===== src/rtl/fetch_unit.sv =====
// fetch_unit: MIPS R2000 instruction fetch stage, producer side of the IF/ID register.
// Latency: zero-wait memory puts a word in IF/ID one edge after its request; N wait states give 1/(N+1).
// Backpressure: hold_pc blocks new requests, hold_if freezes IF/ID; a word landing under hold_if parks in a 1-entry skid.
//
// Ports:
//   clk, rst_n               clock (rising edge), asynchronous active-low reset
//   hold_pc, hold_if         decode stall requests
//   br, pc_branch            taken branch from ID and its target (low two bits ignored)
//   exception                undefined-opcode exception from ID
//   imem_req/addr/ack/rdata  instruction memory handshake; ack may come in the request cycle
//   inst_id, pc_id, valid_id IF/ID register (instruction, PC+4, slot valid)
//   flush_id                 one-cycle pulse after a redirect flushes IF/ID
//   exc_pc                   address of the faulting instruction
//
// Optional feature: define FETCH_EXC_EN to make `exception` redirect to EXC_VECTOR and
// capture exc_pc. Without it, `exception` is ignored and exc_pc stays 0.

module fetch_unit #(
  parameter logic [31:0] RESET_PC   = 32'h0000_0000,
  parameter logic [31:0] EXC_VECTOR = 32'h0000_0080
) (
  input  logic        clk,
  input  logic        rst_n,
  input  logic        hold_pc,
  input  logic        hold_if,
  input  logic        br,
  input  logic [31:0] pc_branch,
  input  logic        exception,
  output logic        imem_req,
  output logic [31:0] imem_addr,
  input  logic        imem_ack,
  input  logic [31:0] imem_rdata,
  output logic [31:0] inst_id,
  output logic [31:0] pc_id,
  output logic        valid_id,
  output logic        flush_id,
  output logic [31:0] exc_pc
);

  typedef enum logic [1:0] {
    FETCH = 2'd0,
    STALL = 2'd1,
    DRAIN = 2'd2
  } state_t;

  state_t      state, state_nxt;

  logic [31:0] pc, pc_nxt;
  logic [31:0] addr_q, addr_q_nxt;
  logic        outstanding, outstanding_nxt;
  logic [31:0] skid_inst, skid_inst_nxt;
  logic [31:0] skid_pc, skid_pc_nxt;
  logic        skid_v, skid_v_nxt;
  logic [31:0] inst_id_nxt, pc_id_nxt;
  logic        valid_id_nxt, flush_id_nxt;
  logic [31:0] exc_pc_nxt;

  logic        exc_take;
  logic [31:0] exc_pc_calc;
  logic        redirect;
  logic [31:0] redirect_pc;
  logic        req_raw;
  logic        acked;
  logic        stuck;
  logic [31:0] addr_inc;

`ifdef FETCH_EXC_EN
  assign exc_take    = exception;
  assign exc_pc_calc = pc_id - 32'd4;
`else
  assign exc_take    = 1'b0;
  assign exc_pc_calc = 32'd0;
  logic unused_exception;
  assign unused_exception = exception;
`endif

  // Targets are word aligned; the byte-offset bits of the branch target carry no meaning here.
  logic unused_pcb_lsb;
  assign unused_pcb_lsb = ^pc_branch[1:0];

  // Exception takes priority over a branch resolved in the same cycle.
  assign redirect    = br | exc_take;
  assign redirect_pc = exc_take ? EXC_VECTOR : {pc_branch[31:2], 2'b00};

  // A request already on the bus must stay up until acked, whatever the stalls say.
  // DRAIN always has its request outstanding; naming it keeps that explicit.
  assign req_raw   = ((state == FETCH) && !hold_pc && !skid_v) || outstanding || (state == DRAIN);
  assign imem_req  = rst_n & req_raw;
  assign imem_addr = outstanding ? addr_q : pc;
  assign acked     = imem_req & imem_ack;
  assign stuck     = imem_req & ~imem_ack;
  assign addr_inc  = imem_addr + 32'd4;

  always_comb begin
    state_nxt       = state;
    pc_nxt          = pc;
    addr_q_nxt      = addr_q;
    outstanding_nxt = outstanding;
    skid_inst_nxt   = skid_inst;
    skid_pc_nxt     = skid_pc;
    skid_v_nxt      = skid_v;
    inst_id_nxt     = inst_id;
    pc_id_nxt       = pc_id;
    valid_id_nxt    = valid_id;
    flush_id_nxt    = 1'b0;
    exc_pc_nxt      = exc_pc;

    // Latch the address of a request that was not acked so it can be replayed unchanged.
    if (stuck) begin
      outstanding_nxt = 1'b1;
      addr_q_nxt      = imem_addr;
    end else if (acked) begin
      outstanding_nxt = 1'b0;
    end

    if (redirect && (state != DRAIN)) begin
      // Redirect beats both stalls: kill IF/ID and the skid, restart at the target.
      // Any same-cycle ack data is simply not captured.
      pc_nxt       = redirect_pc;
      inst_id_nxt  = 32'd0;
      pc_id_nxt    = 32'd0;
      valid_id_nxt = 1'b0;
      skid_v_nxt   = 1'b0;
      flush_id_nxt = 1'b1;
      if (exc_take) begin
        exc_pc_nxt = exc_pc_calc;
      end
      state_nxt    = stuck ? DRAIN : FETCH;
    end else begin
      case (state)
        FETCH: begin
          if (acked) begin
            pc_nxt = addr_inc;
            if (!hold_if) begin
              inst_id_nxt  = imem_rdata;
              pc_id_nxt    = addr_inc;
              valid_id_nxt = 1'b1;
            end else begin
              skid_inst_nxt = imem_rdata;
              skid_pc_nxt   = addr_inc;
              skid_v_nxt    = 1'b1;
              state_nxt     = STALL;
            end
          end else if (!hold_if) begin
            // Decode took the previous word this edge and nothing new arrived.
            valid_id_nxt = 1'b0;
          end
        end

        STALL: begin
          if (!hold_if) begin
            inst_id_nxt  = skid_inst;
            pc_id_nxt    = skid_pc;
            valid_id_nxt = 1'b1;
            skid_v_nxt   = 1'b0;
            state_nxt    = FETCH;
          end
        end

        DRAIN: begin
          // The wrong-path request must finish on the bus; its data is dropped.
          // IF/ID was already flushed when DRAIN was entered.
          if (redirect) begin
            pc_nxt = redirect_pc;
          end
          if (acked) begin
            state_nxt = FETCH;
          end
        end

        default: begin
          state_nxt = FETCH;
        end
      endcase
    end
  end

  always_ff @(posedge clk or negedge rst_n) begin
    if (!rst_n) begin
      state <= FETCH;
    end else begin
      state <= state_nxt;
    end
  end

  always_ff @(posedge clk or negedge rst_n) begin
    if (!rst_n) begin
      pc          <= RESET_PC;
      addr_q      <= 32'd0;
      outstanding <= 1'b0;
      skid_inst   <= 32'd0;
      skid_pc     <= 32'd0;
      skid_v      <= 1'b0;
      inst_id     <= 32'd0;
      pc_id       <= 32'd0;
      valid_id    <= 1'b0;
      flush_id    <= 1'b0;
      exc_pc      <= 32'd0;
    end else begin
      pc          <= pc_nxt;
      addr_q      <= addr_q_nxt;
      outstanding <= outstanding_nxt;
      skid_inst   <= skid_inst_nxt;
      skid_pc     <= skid_pc_nxt;
      skid_v      <= skid_v_nxt;
      inst_id     <= inst_id_nxt;
      pc_id       <= pc_id_nxt;
      valid_id    <= valid_id_nxt;
      flush_id    <= flush_id_nxt;
      exc_pc      <= exc_pc_nxt;
    end
  end

endmodule


===== config.mk =====
export PLATFORM = ihp-sg13g2
export DESIGN_NAME = fetch_unit
export DESIGN_NICKNAME = d
export VERILOG_FILES = /design/src/rtl/fetch_unit.sv
export SDC_FILE = /design/constraint.sdc
export NUM_CORES = 1
export LEC_CHECK = 0
export ABC_AREA = 1
export BUFFER_PORTS_ARGS = -buffer_cell sg13g2_buf_2
export CAP_MARGIN = 15
export CORE_MARGIN = 35
export CORE_UTILIZATION = 55
export CTS_CLUSTER_SIZE = 6
export DETAILED_ROUTE_END_ITERATION = 8
export GPL_ROUTABILITY_DRIVEN = 0
export PLACE_DENSITY = 0.78
export RECOVER_POWER = 100
export SYNTH_ARGS = -nofsm -noshare
export SYNTH_HDL_FRONTEND = slang
export SYNTH_SLANG_ARGS = --single-unit
export TNS_END_PERCENT = 30

===== constraint.sdc =====
create_clock -name clk -period 2.5 [get_ports clk]
set_input_delay 0.5 -clock clk [delete_from_list [all_inputs] [get_ports clk]]
set_output_delay 0.5 -clock clk [all_outputs]
set_load 0.02 [all_outputs]

# Word level (Yosys, flattened, before mapping)
# Cells that the tools add are included.
[word_totals]
reg_bits = 198
inputBits = 71
[op_classes]
add_sub_neg = 1
n_eq_ne = 10
muxes = 34
bitwise = 5
n_reduce_logical = 17
[op_table]
columns = ["op", "n"]
rows = [
  ["32-bit two-way mux", 12],
  ["32-bit one-hot mux with 2 select lines", 3],
  ["32-bit by 3-bit adder with 32-bit output, second input constant", 1],
  ["4-bit AND reduction", 4],
  ["3-bit by 2-bit != test with 1-bit output, second input constant", 5],
  ["2-bit two-way mux", 6],
  ["1-bit two-way mux", 10],
  ["2-bit one-hot mux with 3 select lines", 1],
  ["3-bit nonzero test", 2],
  ["4-bit by 3-bit != test with 1-bit output, second input constant", 1],
  ["1-bit one-hot mux with 2 select lines", 2],
  ["1-bit bitwise AND", 3],
  ["1-bit logical AND", 3],
  ["3-bit != test, second input constant", 1],
  ["3-bit AND reduction", 1],
  ["2-bit by 1-bit == test with 1-bit output, second input constant", 1],
  ["2-bit == test, second input constant", 1],
  ["1-bit zero test", 2],
  ["2-bit zero test", 1],
  ["1-bit logical OR", 2],
  ["2-bit != test, second input constant", 1],
  ["1-bit inverter", 2],
  ["2-bit AND reduction", 1],
  ["2-bit nonzero test", 1],
]

# Depth between registers and ports, before layout
# Gate-level depths: netlist of the first run.
[logic_depth]
ltp_word = 10
mapped_depth = 21

# Least setup slack after synthesis of the first run
# No wires, ideal clock.
[synth_path]
path_kind = "register to register"
start = "register outstanding"
end = "register pc[28]"
setup_time_ps = 118
arrival_time_ps = 1869
required_time_ps = 2382
setup_slack_ps = 514
path_stages_with_launch = 21
period_less_slack_ps = 1986
path_cell_list = "dfrbpq_1 -> buf_16 -> buf_4 -> nand2_1 -> inv_1 -> a21oi_1 -> inv_1 -> nand4_1 -> buf_4 -> nor4_2 -> nand2_2 -> nor2_2 -> nand2_2 -> nor2_2 -> nand3_1 -> nor3_2 -> nand3_1 -> nand2_2 -> nand2_2 -> nand2b_2 -> nand2_2"
[synth_via]
word_cells_on_any_way = 11
cone_classes = "1 x add/sub; 1 x eq/ne; 4 x mux; 2 x bitwise; 3 x reduce/logical"
[synth_rtl]
columns = ["element", "line_no", "text"]
rows = [
  ["start: declaration", "50", "logic outstanding, outstanding_nxt;"],
  ["start signal: assignment", "202", "outstanding <= outstanding_nxt;"],
  ["32-bit two-way mux", "89", "assign imem_addr = outstanding ? addr_q : pc;"],
  ["via imem_addr[8]", "30", "output logic [31:0] imem_addr,"],
  ["32-bit by 3-bit adder with 32-bit output", "92", "assign addr_inc = imem_addr + 32'd4;"],
  ["32-bit two-way mux", "132", "if (acked) begin"],
  ["32-bit one-hot mux with 2 select lines", "130", "case (state)"],
  ["32-bit two-way mux", "116", "if (redirect && (state != DRAIN)) begin"],
  ["end signal: assignment", "200", "pc <= pc_nxt;"],
  ["end: declaration", "48", "logic [31:0] pc, pc_nxt;"],
]
# The timed path passes the listed nets, and every way through them passes these cells. The select of a mux whose other input is x is not followed.
# A chain may end at the register's enable or synchronous reset.

# Worst setup path in the final report of the first run
[layout_path]
start = "register outstanding"
end = "register pc[27]"
[layout_via]
elab_chain_len = 6
word_cells_on_any_way = 11
cone_classes = "1 x add/sub; 1 x eq/ne; 4 x mux; 2 x bitwise; 3 x reduce/logical"
[layout_lines]
columns = ["element"]
rows = [
  ["branches (longest 6 deep; another with 32-bit by 3-bit adder with 32-bit output)"],
]
# Parallel ways; which one is timed is not known. The select of a mux whose other input is x is not followed.

==> metrics.cfg, run 1 <==
[critical_path]
worstPathRequired_ns = 2.76
path_buf_inv = 5
cp.depth = 15
critical-path-max-stage-delay_ns = 0.25
crit_type = reg -> reg
cp-start-kind = flop
rrSetupSlack_ns = 0.16
reg2reg_to = pc[27]
arrival_ns = 2.60
path_cells = buf_1 -> o21ai_1 -> nand4_1 -> buf_2 -> nor3_2 -> nand4_1 -> nor3_2 -> nand3_1 -> buf_4 -> nor3_2 -> buf_1 -> xnor2_1 -> buf_1 -> a21oi_1 -> nand2b_1
reg2reg_from = outstanding
cp-startpoint = outstanding
critPathMaxFanout = 7
worst-r2r-cell-count = 15
worstSetupEndpointType = flop
cp_slowest_cell = dfrbpq_2
path_delay_family = simple AND/OR/NAND/NOR gates

[global_route]
grt_pass1_wl_um = 61000
antenna_found_initial = 0
grt_overflow_total = 0
grt_util_all_layers_pct = 8.48
grt_pass1_vias = 8742
grt_max_degree = 17

[clock_tree]
cts_buffer_depth = 3
cts_made_buffers = 49
clock_latency_ns = 0.37
clkTransAtPathRegs_ns = 0.03
clock-sinks = 198
cts_tree = done
clock-root-buffer = buf_8
h-tree-depth = 5

[yosys]
ys.flop_type = dfrbpq_1
synth-seq-cells = 198
synth_area_leaders = dfrbpq_1 (54%), o21ai_1 (10%), nand2_1 (8.8%), a21oi_1 (5.1%), inv_1 (4.5%)
synthCells = 1182
synth_top_area_share_pct = 54.4
synthTopCellsByCount = nand2_1 (216), dfrbpq_1 (198), o21ai_1 (198)
synthDistinctLibCells = 29
yosysMostFrequentCell = nand2_1
synth_seq_area_share_pct = 54.4
ys_warn_count = 1
synth_area_mm2 = 0.0178
syn_avg_cell_area_um2 = 15.1
synth_top_cell_by_area = dfrbpq_1

[power]
total_power_w = 0.0128
swShare_pct = 28.3
p_sw_w = 0.00362
power.leakage_nw = 751
power_density_mw_per_mm2 = 602
irDropWorstVdd_uv = 17700
seq_power_share_pct = 51.3
clkPwrFrac_pct = 22.3
intPower_w = 0.00918
comb_power_share_pct = 26.3

[finish]
syn_to_final_growth_pct = 19.1
final_util_pct = 67.9
num-nets-final = 1552
fillers = 1560
regArea_mm2 = 0.00970
n_antenna_cell = 0
final_layout_size_suffix_gt1_share_pct = 10.7
multiInputGateArea_mm2 = 0.00647
final_area_mm2 = 0.0213

[detailed_routing]
vias = 8600
drt_wl_total_um = 40700
postRouteAntennaNets = 0
route.detailed.drc = 0
vias_per_cell = 5.79
firstDrtPassIters = 4
wl_per_cell_um = 27.4
drtIter0Drc = 482

[place]
dp_hpwl_um = 32600
preCtsSetupSlack_ns = -0.0202
port_buffers = 166
dpl_cell_area_mm2 = 0.0198

[sta]
slew_headroom_pct = 85.2
fin_crit_sh_pct = 93.7
worst_pin_slew_ns = 0.370
drv_fanout = 1
setup_slack_ns = 0.158
setup_viol = 0
skew_ns = 0.00913
hold_viol_final = 0
min_period_ns = 2.34
timing.fmax_mhz = 427
final_max_slew_viol_count = 0

[floorplan]
die_h_um = 250
num_rows = 46
start_util_pct = 57.0
die_w_um = 250
core_mm2 = 0.0313
dieArea_mm2 = 0.0626
taps = 0
num_io_pins = 202

[outcome]
status = finished, violations left
failed_checks = fanout limit

[flow_run]
cap_viol_max_count = 0

[hold_path]
hold_path.class = reg -> reg
min_to = inst_id[29]
min_from = inst_id[29]
min_path_cells = 2

[logic make-up after synthesis]
kind of cell / Yosys count / share of synthesized area (%)
DFF: 198 / 54.4
other: 1 / 0.0407
muxes: 6 / 0.610
xor gates and xnor gates: 18 / 1.46
buffers and inverters: 255 / 9.34
and+or+nand+nor: 378 / 17.1
AOI/OAI and AO/OA: 326 / 17.1
[layout make-up]
cell class                 count  share of cell area [%]
clock inverter                 6                   0.154
inverter                     149                    3.88
tie                           32                    1.09
timing repair buffer         323                    11.7
multi-input combinational    728                    30.4
sequential                   198                    45.6
clock buffer                  49                    7.08
[layer usage]
| layer | wire length (µm) | GRT usage, % | vias up |
|---|---|---|---|
| Metal5 | 6 | 0 | - |
| Metal2 | 21800 | 21.4 | 3920 |
| Metal1 | - | - | 4494 |
| Metal3 | 17800 | 13.3 | 182 |
| Metal4 | 1060 | 0.117 | 4 |
[cell usage in the layout (no fill, tap or decap)]
cell / Yosys / layout
a21o_1: 25 / 25
a21oi_1: 100 / 100
a22oi_1: 3 / 3
and2_1: 4 / 4
buf_1: 97 / 248
buf_16: 1 / 16
buf_2: 4 / 73
buf_4: 4 / 2
buf_8: 0 / 33
dfrbpq_1: 198 / 197
dfrbpq_2: 0 / 1
inv_1: 148 / 154
inv_8: 1 / 1
mux2_1: 6 / 6
nand2_1: 216 / 216
nand2_2: 20 / 20
nand2b_1: 14 / 14
nand2b_2: 4 / 4
nand3_1: 32 / 32
nand3b_1: 1 / 1
nand4_1: 4 / 4
nor2_1: 66 / 66
nor2_2: 2 / 2
nor2b_1: 5 / 5
nor3_1: 3 / 3
nor3_2: 6 / 6
nor4_2: 1 / 1
o21ai_1: 198 / 198
tielo: 1 / 32
xnor2_1: 17 / 17
xor2_1: 1 / 1
[stage by stage]
step | instances | hold slack (ns) | TNS [ns]
finish | 1485 | 0.284 | 0
global route | 1485 | 0.278 | -0.00562
CTS | 1479 | 0.276 | 0
detailed placement | 1424 | 0.280 | -0.0245
global placement | 1424 | 0.277 | 0
floorplan | 1213 | 0.268 | 0
[tightest hold or removal path, stage by stage, from the launching register on]
cell	delay [ns]
dfrbpq_1	0.17
nand2_1	0.04
o21ai_1	0.04
[sequential cells by signal, indices dropped and copies added (netlist names), 2 cells and up]
register and cells:
skid_inst 32, state 2, pc 32, addr_q 32, inst_id 32, skid_pc 32
pc_id 32
[power by group through the flow]
stage                     clock [W]  combinational (W)  sequential, W
after floorplan                   0            0.00195        0.00675
after global placement            0            0.00341        0.00657
after detailed placement          0            0.00350        0.00660
after CTS                   0.00289            0.00353        0.00658
after global routing        0.00302            0.00378        0.00666
final                       0.00286            0.00337        0.00657
[what timing repair did]
item,4_1_cts,5_1_grt
pin swaps,0,3
setup buffers,0,6
gates resized for setup,1,1
setup endpoints to repair,5,24
hold buffers,0,0
[how the worst max path moves through the flow]
| stage | end |
|---|---|
| floorplan | pc[28] |
| global placement | pc_id[30] |
| detailed placement | pc_id[30] |
| CTS | pc_id[30] |
| global route | pc_id[28] |
| finish | pc[27] |
Power figures use the tool's default switching activity.
==> run 2: changes to the inputs <==
--- a/config.mk
+++ b/config.mk
@@ -13,6 +13,7 @@
 export CTS_CLUSTER_SIZE = 6
 export DETAILED_ROUTE_END_ITERATION = 8
 export GPL_ROUTABILITY_DRIVEN = 0
+export MAX_ROUTING_LAYER = Metal4
 export PLACE_DENSITY = 0.78
 export RECOVER_POWER = 100
 export SYNTH_ARGS = -nofsm -noshare
==> run 2 against run 1 <==
  * The run still ends with fanout limit unresolved
  * Clock skew is 0.0015 ns higher
  * Clock power hardly changed
  * Hold slack better by 0.0014 ns
  * Critical path depth stayed put
  * Register-to-register slack hardly changed
  * Clock-buffer cell count stayed put
  * Core utilization hardly changed
  * Combinational power hardly changed
  * Final cell count stayed put
  * Non-clock buffer count stayed put
  * Sequential power hardly changed
  * Power hardly changed
  * Largest cell class unchanged
  * Highest routed layer is now Metal4
==> metrics.cfg, run 2 (synthesis gave the netlist of run 1 again) <==
[critical_path]
critPathMaxFanout = 7
crit_type = reg -> reg
worstPathRequired_ns = 2.76
rrSetupSlack_ns = 0.15
cp-start-kind = flop
reg2reg_to = pc[27]
worstSetupEndpointType = flop
reg2reg_from = outstanding
arrival_ns = 2.61
worst-r2r-cell-count = 15
cp-startpoint = outstanding

[outcome]
status = finished, violations left
failed_checks = fanout limit

[power]
irDropWorstVdd_uv = 17800
power_density_mw_per_mm2 = 602
total_power_w = 0.0128
power.leakage_nw = 752

[clock_tree]
cts_buffer_depth = 3
clkTransAtPathRegs_ns = 0.03
cts_tree = done
clock-root-buffer = buf_8
clock-sinks = 198
clock_latency_ns = 0.38
hold_buffers = 0
cts_made_buffers = 49
h-tree-depth = 5

[finish]
final_common_cell = buf_1
syn_to_final_growth_pct = 19.1
final_area_mm2 = 0.0213
num-nets-final = 1552
final_layout_size_suffix_gt1_share_pct = 10.6
final_util_pct = 67.9
n_antenna_cell = 0
mostFrequentLayoutCells = buf_1 (249), nand2_1 (216), o21ai_1 (198), dfrbpq_1 (197), inv_1 (154)

[global_route]
grt_pass1_wl_um = 61000
grt_overflow_total = 0
antenna_found_initial = 0
grt_util_all_layers_pct = 11.7
grt_max_degree = 17
grt_pass1_vias = 8790

[floorplan]
num_io_pins = 202
die_w_um = 250
start_util_pct = 57.0
core_mm2 = 0.0313
die_h_um = 250
num_rows = 46
taps = 0
dieArea_mm2 = 0.0626

[sta]
timing.fmax_mhz = 425
setup_viol = 0
fin_crit_sh_pct = 94.1
drv_fanout = 1
hold_viol_final = 0
final_max_slew_viol_count = 0
worst_pin_slew_ns = 0.374
slew_headroom_pct = 85.1
min_period_ns = 2.35
skew_ns = 0.0106

[detailed_routing]
vias_per_cell = 5.77
vias = 8562
wl_metal2_um = 21800
metal3WireLength_um = 17800
wl_metal4_um = 1150
postRouteAntennaNets = 0
wl_per_cell_um = 27.4
drtIter0Drc = 526
route.detailed.drc = 0
drt_wl_total_um = 40800
firstDrtPassIters = 5

[hold_path]
hold_path.class = reg -> reg
min_to = pc_id[0]
min_path_cells = 2
min_from = pc_id[0]

[place]
port_buffers = 166
dp_hpwl_um = 32600
dpl_cell_area_mm2 = 0.0198

[flow_run]
cap_viol_max_count = 0

-- run 2: changes by cell type in the layout (fill, tap and decap cells not counted) --
cell | before | now
buf_1 | 248 | 249
buf_2 | 73 | 72
-- run 2: stage by stage --
step                std cells  setup TNS [ns]  setup WS [ns]  hold slack [ns]
floorplan                1213               0          0.514            0.268
global placement         1424               0         0.0893            0.277
detailed placement       1424         -0.0245        -0.0202            0.280
CTS                      1479               0         0.0611            0.276
global route             1485        -0.00985       -0.00558            0.278
finish                   1485               0          0.147            0.285
-- run 2: where the power goes --
| group | internal, W | switching, W |
|---|---|---|
| clock network | 0.00191 | 0.000963 |
| registers | 0.00618 | 0.000394 |
| logic | 0.00110 | 0.00226 |
-- run 2: how the worst max path moves through the flow --
stage | end | slack [ns] | cells past startpoint
after floorplan | pc[28] | 0.51 | 20
after global placement | pc_id[30] | 0.09 | 19
after detailed placement | pc_id[30] | -0.02 | 19
after CTS | pc_id[30] | 0.06 | 19
after global routing | pc_id[28] | -0.006 | 20
final | pc[27] | 0.15 | 15
-- run 2: routing by layer --
metal | part of all wire (%) | vias up | global-route usage, %
Metal3 | 44 | 182 | 13.3
Metal1 | - | 4491 | -
Metal2 | 53 | 3889 | 21.3
Metal4 | 2.8 | 0 | 0.117
Metal5 | 0 | - | -
-- run 2: cell type report --
type,instances,area [µm²]
clock inverter,6,32.7
timing repair buffer,323,2490
tie,32,232
sequential,198,9700
clock buffer,49,1500
inverter,149,824
multi-input combinational,728,6470
fill,1559,10000
-- run 2: worst max-delay path: stages, from the launching register on --
cell and delay [ns]:
dfrbpq_2 0.25, buf_1 0.13, o21ai_1 0.25, nand4_1 0.16, buf_2 0.15, nor3_2 0.13, nand4_1 0.17, nor3_2 0.13
nand3_1 0.12, buf_4 0.11, nor3_2 0.11, buf_1 0.10, xnor2_1 0.16, buf_1 0.13, a21oi_1 0.06, nand2b_1 0.08
-- run 2: repair_timing --
| item | 4_1_cts | 5_1_grt |
|---|---|---|
| gates resized for setup | 1 | 1 |
| pin swaps | 0 | 3 |
| setup buffers | 0 | 6 |
| setup endpoints to repair | 5 | 24 |
==> run 3: changes to the inputs <==
--- a/config.mk
+++ b/config.mk
@@ -14,7 +14,7 @@
 export DETAILED_ROUTE_END_ITERATION = 8
 export GPL_ROUTABILITY_DRIVEN = 0
 export MAX_ROUTING_LAYER = Metal4
-export PLACE_DENSITY = 0.78
+export PLACE_DENSITY_LB_ADDON = 0.3
 export RECOVER_POWER = 100
 export SYNTH_ARGS = -nofsm -noshare
 export SYNTH_HDL_FRONTEND = slang
==> run 3 against run 2 <==
  * Largest cell class unchanged
  * Critical endpoint is now skid_pc[25]
  * Sequential share of layout area fell by 0.051 points
  * Sequential power barely moved
  * First-iteration DRC count fell by 18%
  * Global-route usage fell by 0.097 points
  * Wire length fell by 0.96%
  * The flow still finishes with violations (fanout limit)
==> metrics.cfg, run 3 (synthesis gave the netlist of run 1 again) <==
[outcome]
status = finished, violations left
failed_checks = fanout limit

[power]
swShare_pct = 28.2
irDropWorstVdd_uv = 14000
p_sw_w = 0.00362
clkPwrFrac_pct = 22.3
power.leakage_nw = 754
seq_power_share_pct = 51.2
comb_power_share_pct = 26.5
intPower_w = 0.00922
total_power_w = 0.0128
power_density_mw_per_mm2 = 603

[sta]
skew_ns = 0.00687
setup_viol = 0
hold_ws_ns = 0.284
timing.fmax_mhz = 433
slew_headroom_pct = 85.5
setup_slack_ns = 0.189
worst_pin_slew_ns = 0.363
hold_viol_final = 0
tns_ns = 0
min_period_ns = 2.31
final_max_slew_viol_count = 0
drv_fanout = 1
fin_crit_sh_pct = 92.4

[flow_run]
cap_viol_max_count = 0

[clock_tree]
clkTransAtPathRegs_ns = 0.03
clock-sinks = 198
cts_buffer_depth = 3
cts_tree = done
clock-root-buffer = buf_8
h-tree-depth = 5
cts_made_buffers = 49
clock_latency_ns = 0.37
hold_buffers = 0

[global_route]
grt_util_all_layers_pct = 11.6
grt_max_degree = 17
antenna_found_initial = 0
grt_pass1_wl_um = 60600
grt_overflow_total = 0
grt_pass1_vias = 8746

[critical_path]
cp-start-kind = flop
worstSetupEndpointType = flop
rrSetupSlack_ns = 0.19
worstPathRequired_ns = 2.74
crit_type = reg -> reg
critical-path-max-stage-delay_ns = 0.22
critPathMaxFanout = 6
path_cells = buf_8 -> inv_8 -> nand2_2 -> nand2_2 -> nand2_2 -> nor3_2 -> nand4_1 -> buf_4 -> nor4_2 -> nand2_2 -> nor2_2 -> nand2_2 -> nor2_2 -> nand3_1 -> buf_4 -> buf_1 -> nor3_2 -> nand3_1 -> nand2_1 -> nand2_1 -> o21ai_1
arrival_ns = 2.55
path_common_cell = nand2_2
cp_slowest_cell = dfrbpq_2

[floorplan]
num_io_pins = 202
dieArea_mm2 = 0.0626
num_rows = 46
taps = 0
core_mm2 = 0.0313
die_w_um = 250
die_h_um = 250
start_util_pct = 57.0

[detailed_routing]
postRouteAntennaNets = 0
drtIter0Drc = 430
vias_per_cell = 5.73
drt_wl_total_um = 40400
wl_per_cell_um = 27.3
vias = 8463
route.detailed.drc = 0
firstDrtPassIters = 5

[place]
dp_hpwl_um = 32400
placed_cells = 1413
preCtsSetupSlack_ns = 0.0322
port_buffers = 166

[finish]
final_layout_size_suffix_gt1_share_pct = 12.5
final_cell_count_no_fill = 1477
n_antenna_cell = 0
syn_to_final_growth_pct = 19.2
num-nets-final = 1544
mostFrequentLayoutCells = nand2_1 (216), buf_1 (215), o21ai_1 (198), dfrbpq_1 (197), inv_1 (154)
final_common_cell = nand2_1

[hold_path]
hold_path.class = reg -> reg

-- run 3: cell types whose count changed in the layout (fill, tap and decap cells not counted), sizes merged --
cell,delta
buf,-8
-- run 3: area by class of cell --
type	instances	area [µm²]
Tie cell	32	232
Multi-Input combinational cell	728	6470
Clock buffer	49	1500
Inverter	149	824
Clock inverter	6	32.7
Timing Repair Buffer	315	2510
Fill cell	1554	10000
Sequential cell	198	9700
-- run 3: power by group through the flow --
stage	registers, W	clock network, W	logic [W]
floorplan	0.00675	0	0.00195
detailed placement	0.00661	0	0.00348
global placement	0.00658	0	0.00340
CTS	0.00658	0.00288	0.00351
global route	0.00666	0.00302	0.00381
finish	0.00657	0.00286	0.00340
-- run 3: routing by layer --
metal | track usage, % | wire, µm
Metal2 | 20.7 | 20900
Metal4 | 0.159 | 1380
Metal5 | - | 0
Metal3 | 13.5 | 18100
-- run 3: path summary, 6_finish.rpt --
check / start / to / cells past startpoint
min: inst_id[10] / inst_id[10] / 2
max in group asynchronous: rst_n / skid_inst[22] / 6
max reg2reg: outstanding / skid_pc[25] / 21
min reg2reg: inst_id[10] / inst_id[10] / 2
max: outstanding / skid_pc[25] / 21
min in group asynchronous: rst_n / skid_inst[1] / 1
-- run 3: worst max-delay path, delay by kind of cell, from the launching register on --
kind	cells	cell delay, ns
simple gates	15	1.47
buf+inv	5	0.45
flops	1	0.22
compound gates	1	0.04
-- run 3: what timing repair did --
| action | 4_1_cts | 5_1_grt |
|---|---|---|
| resized for setup | 0 | 2 |
| endpoints found under the setup margin | 0 | 27 |
| setup buffers | 0 | 9 |
-- run 3: metrics by stage --
stage | cell area (µm²) | util (%)
floorplan | 18100 | -
global placement | 19800 | 63.2
detailed placement | 19800 | 63.2
CTS | 21300 | 68.1
global route | 21300 | 68.0
finish | 21300 | 68.0
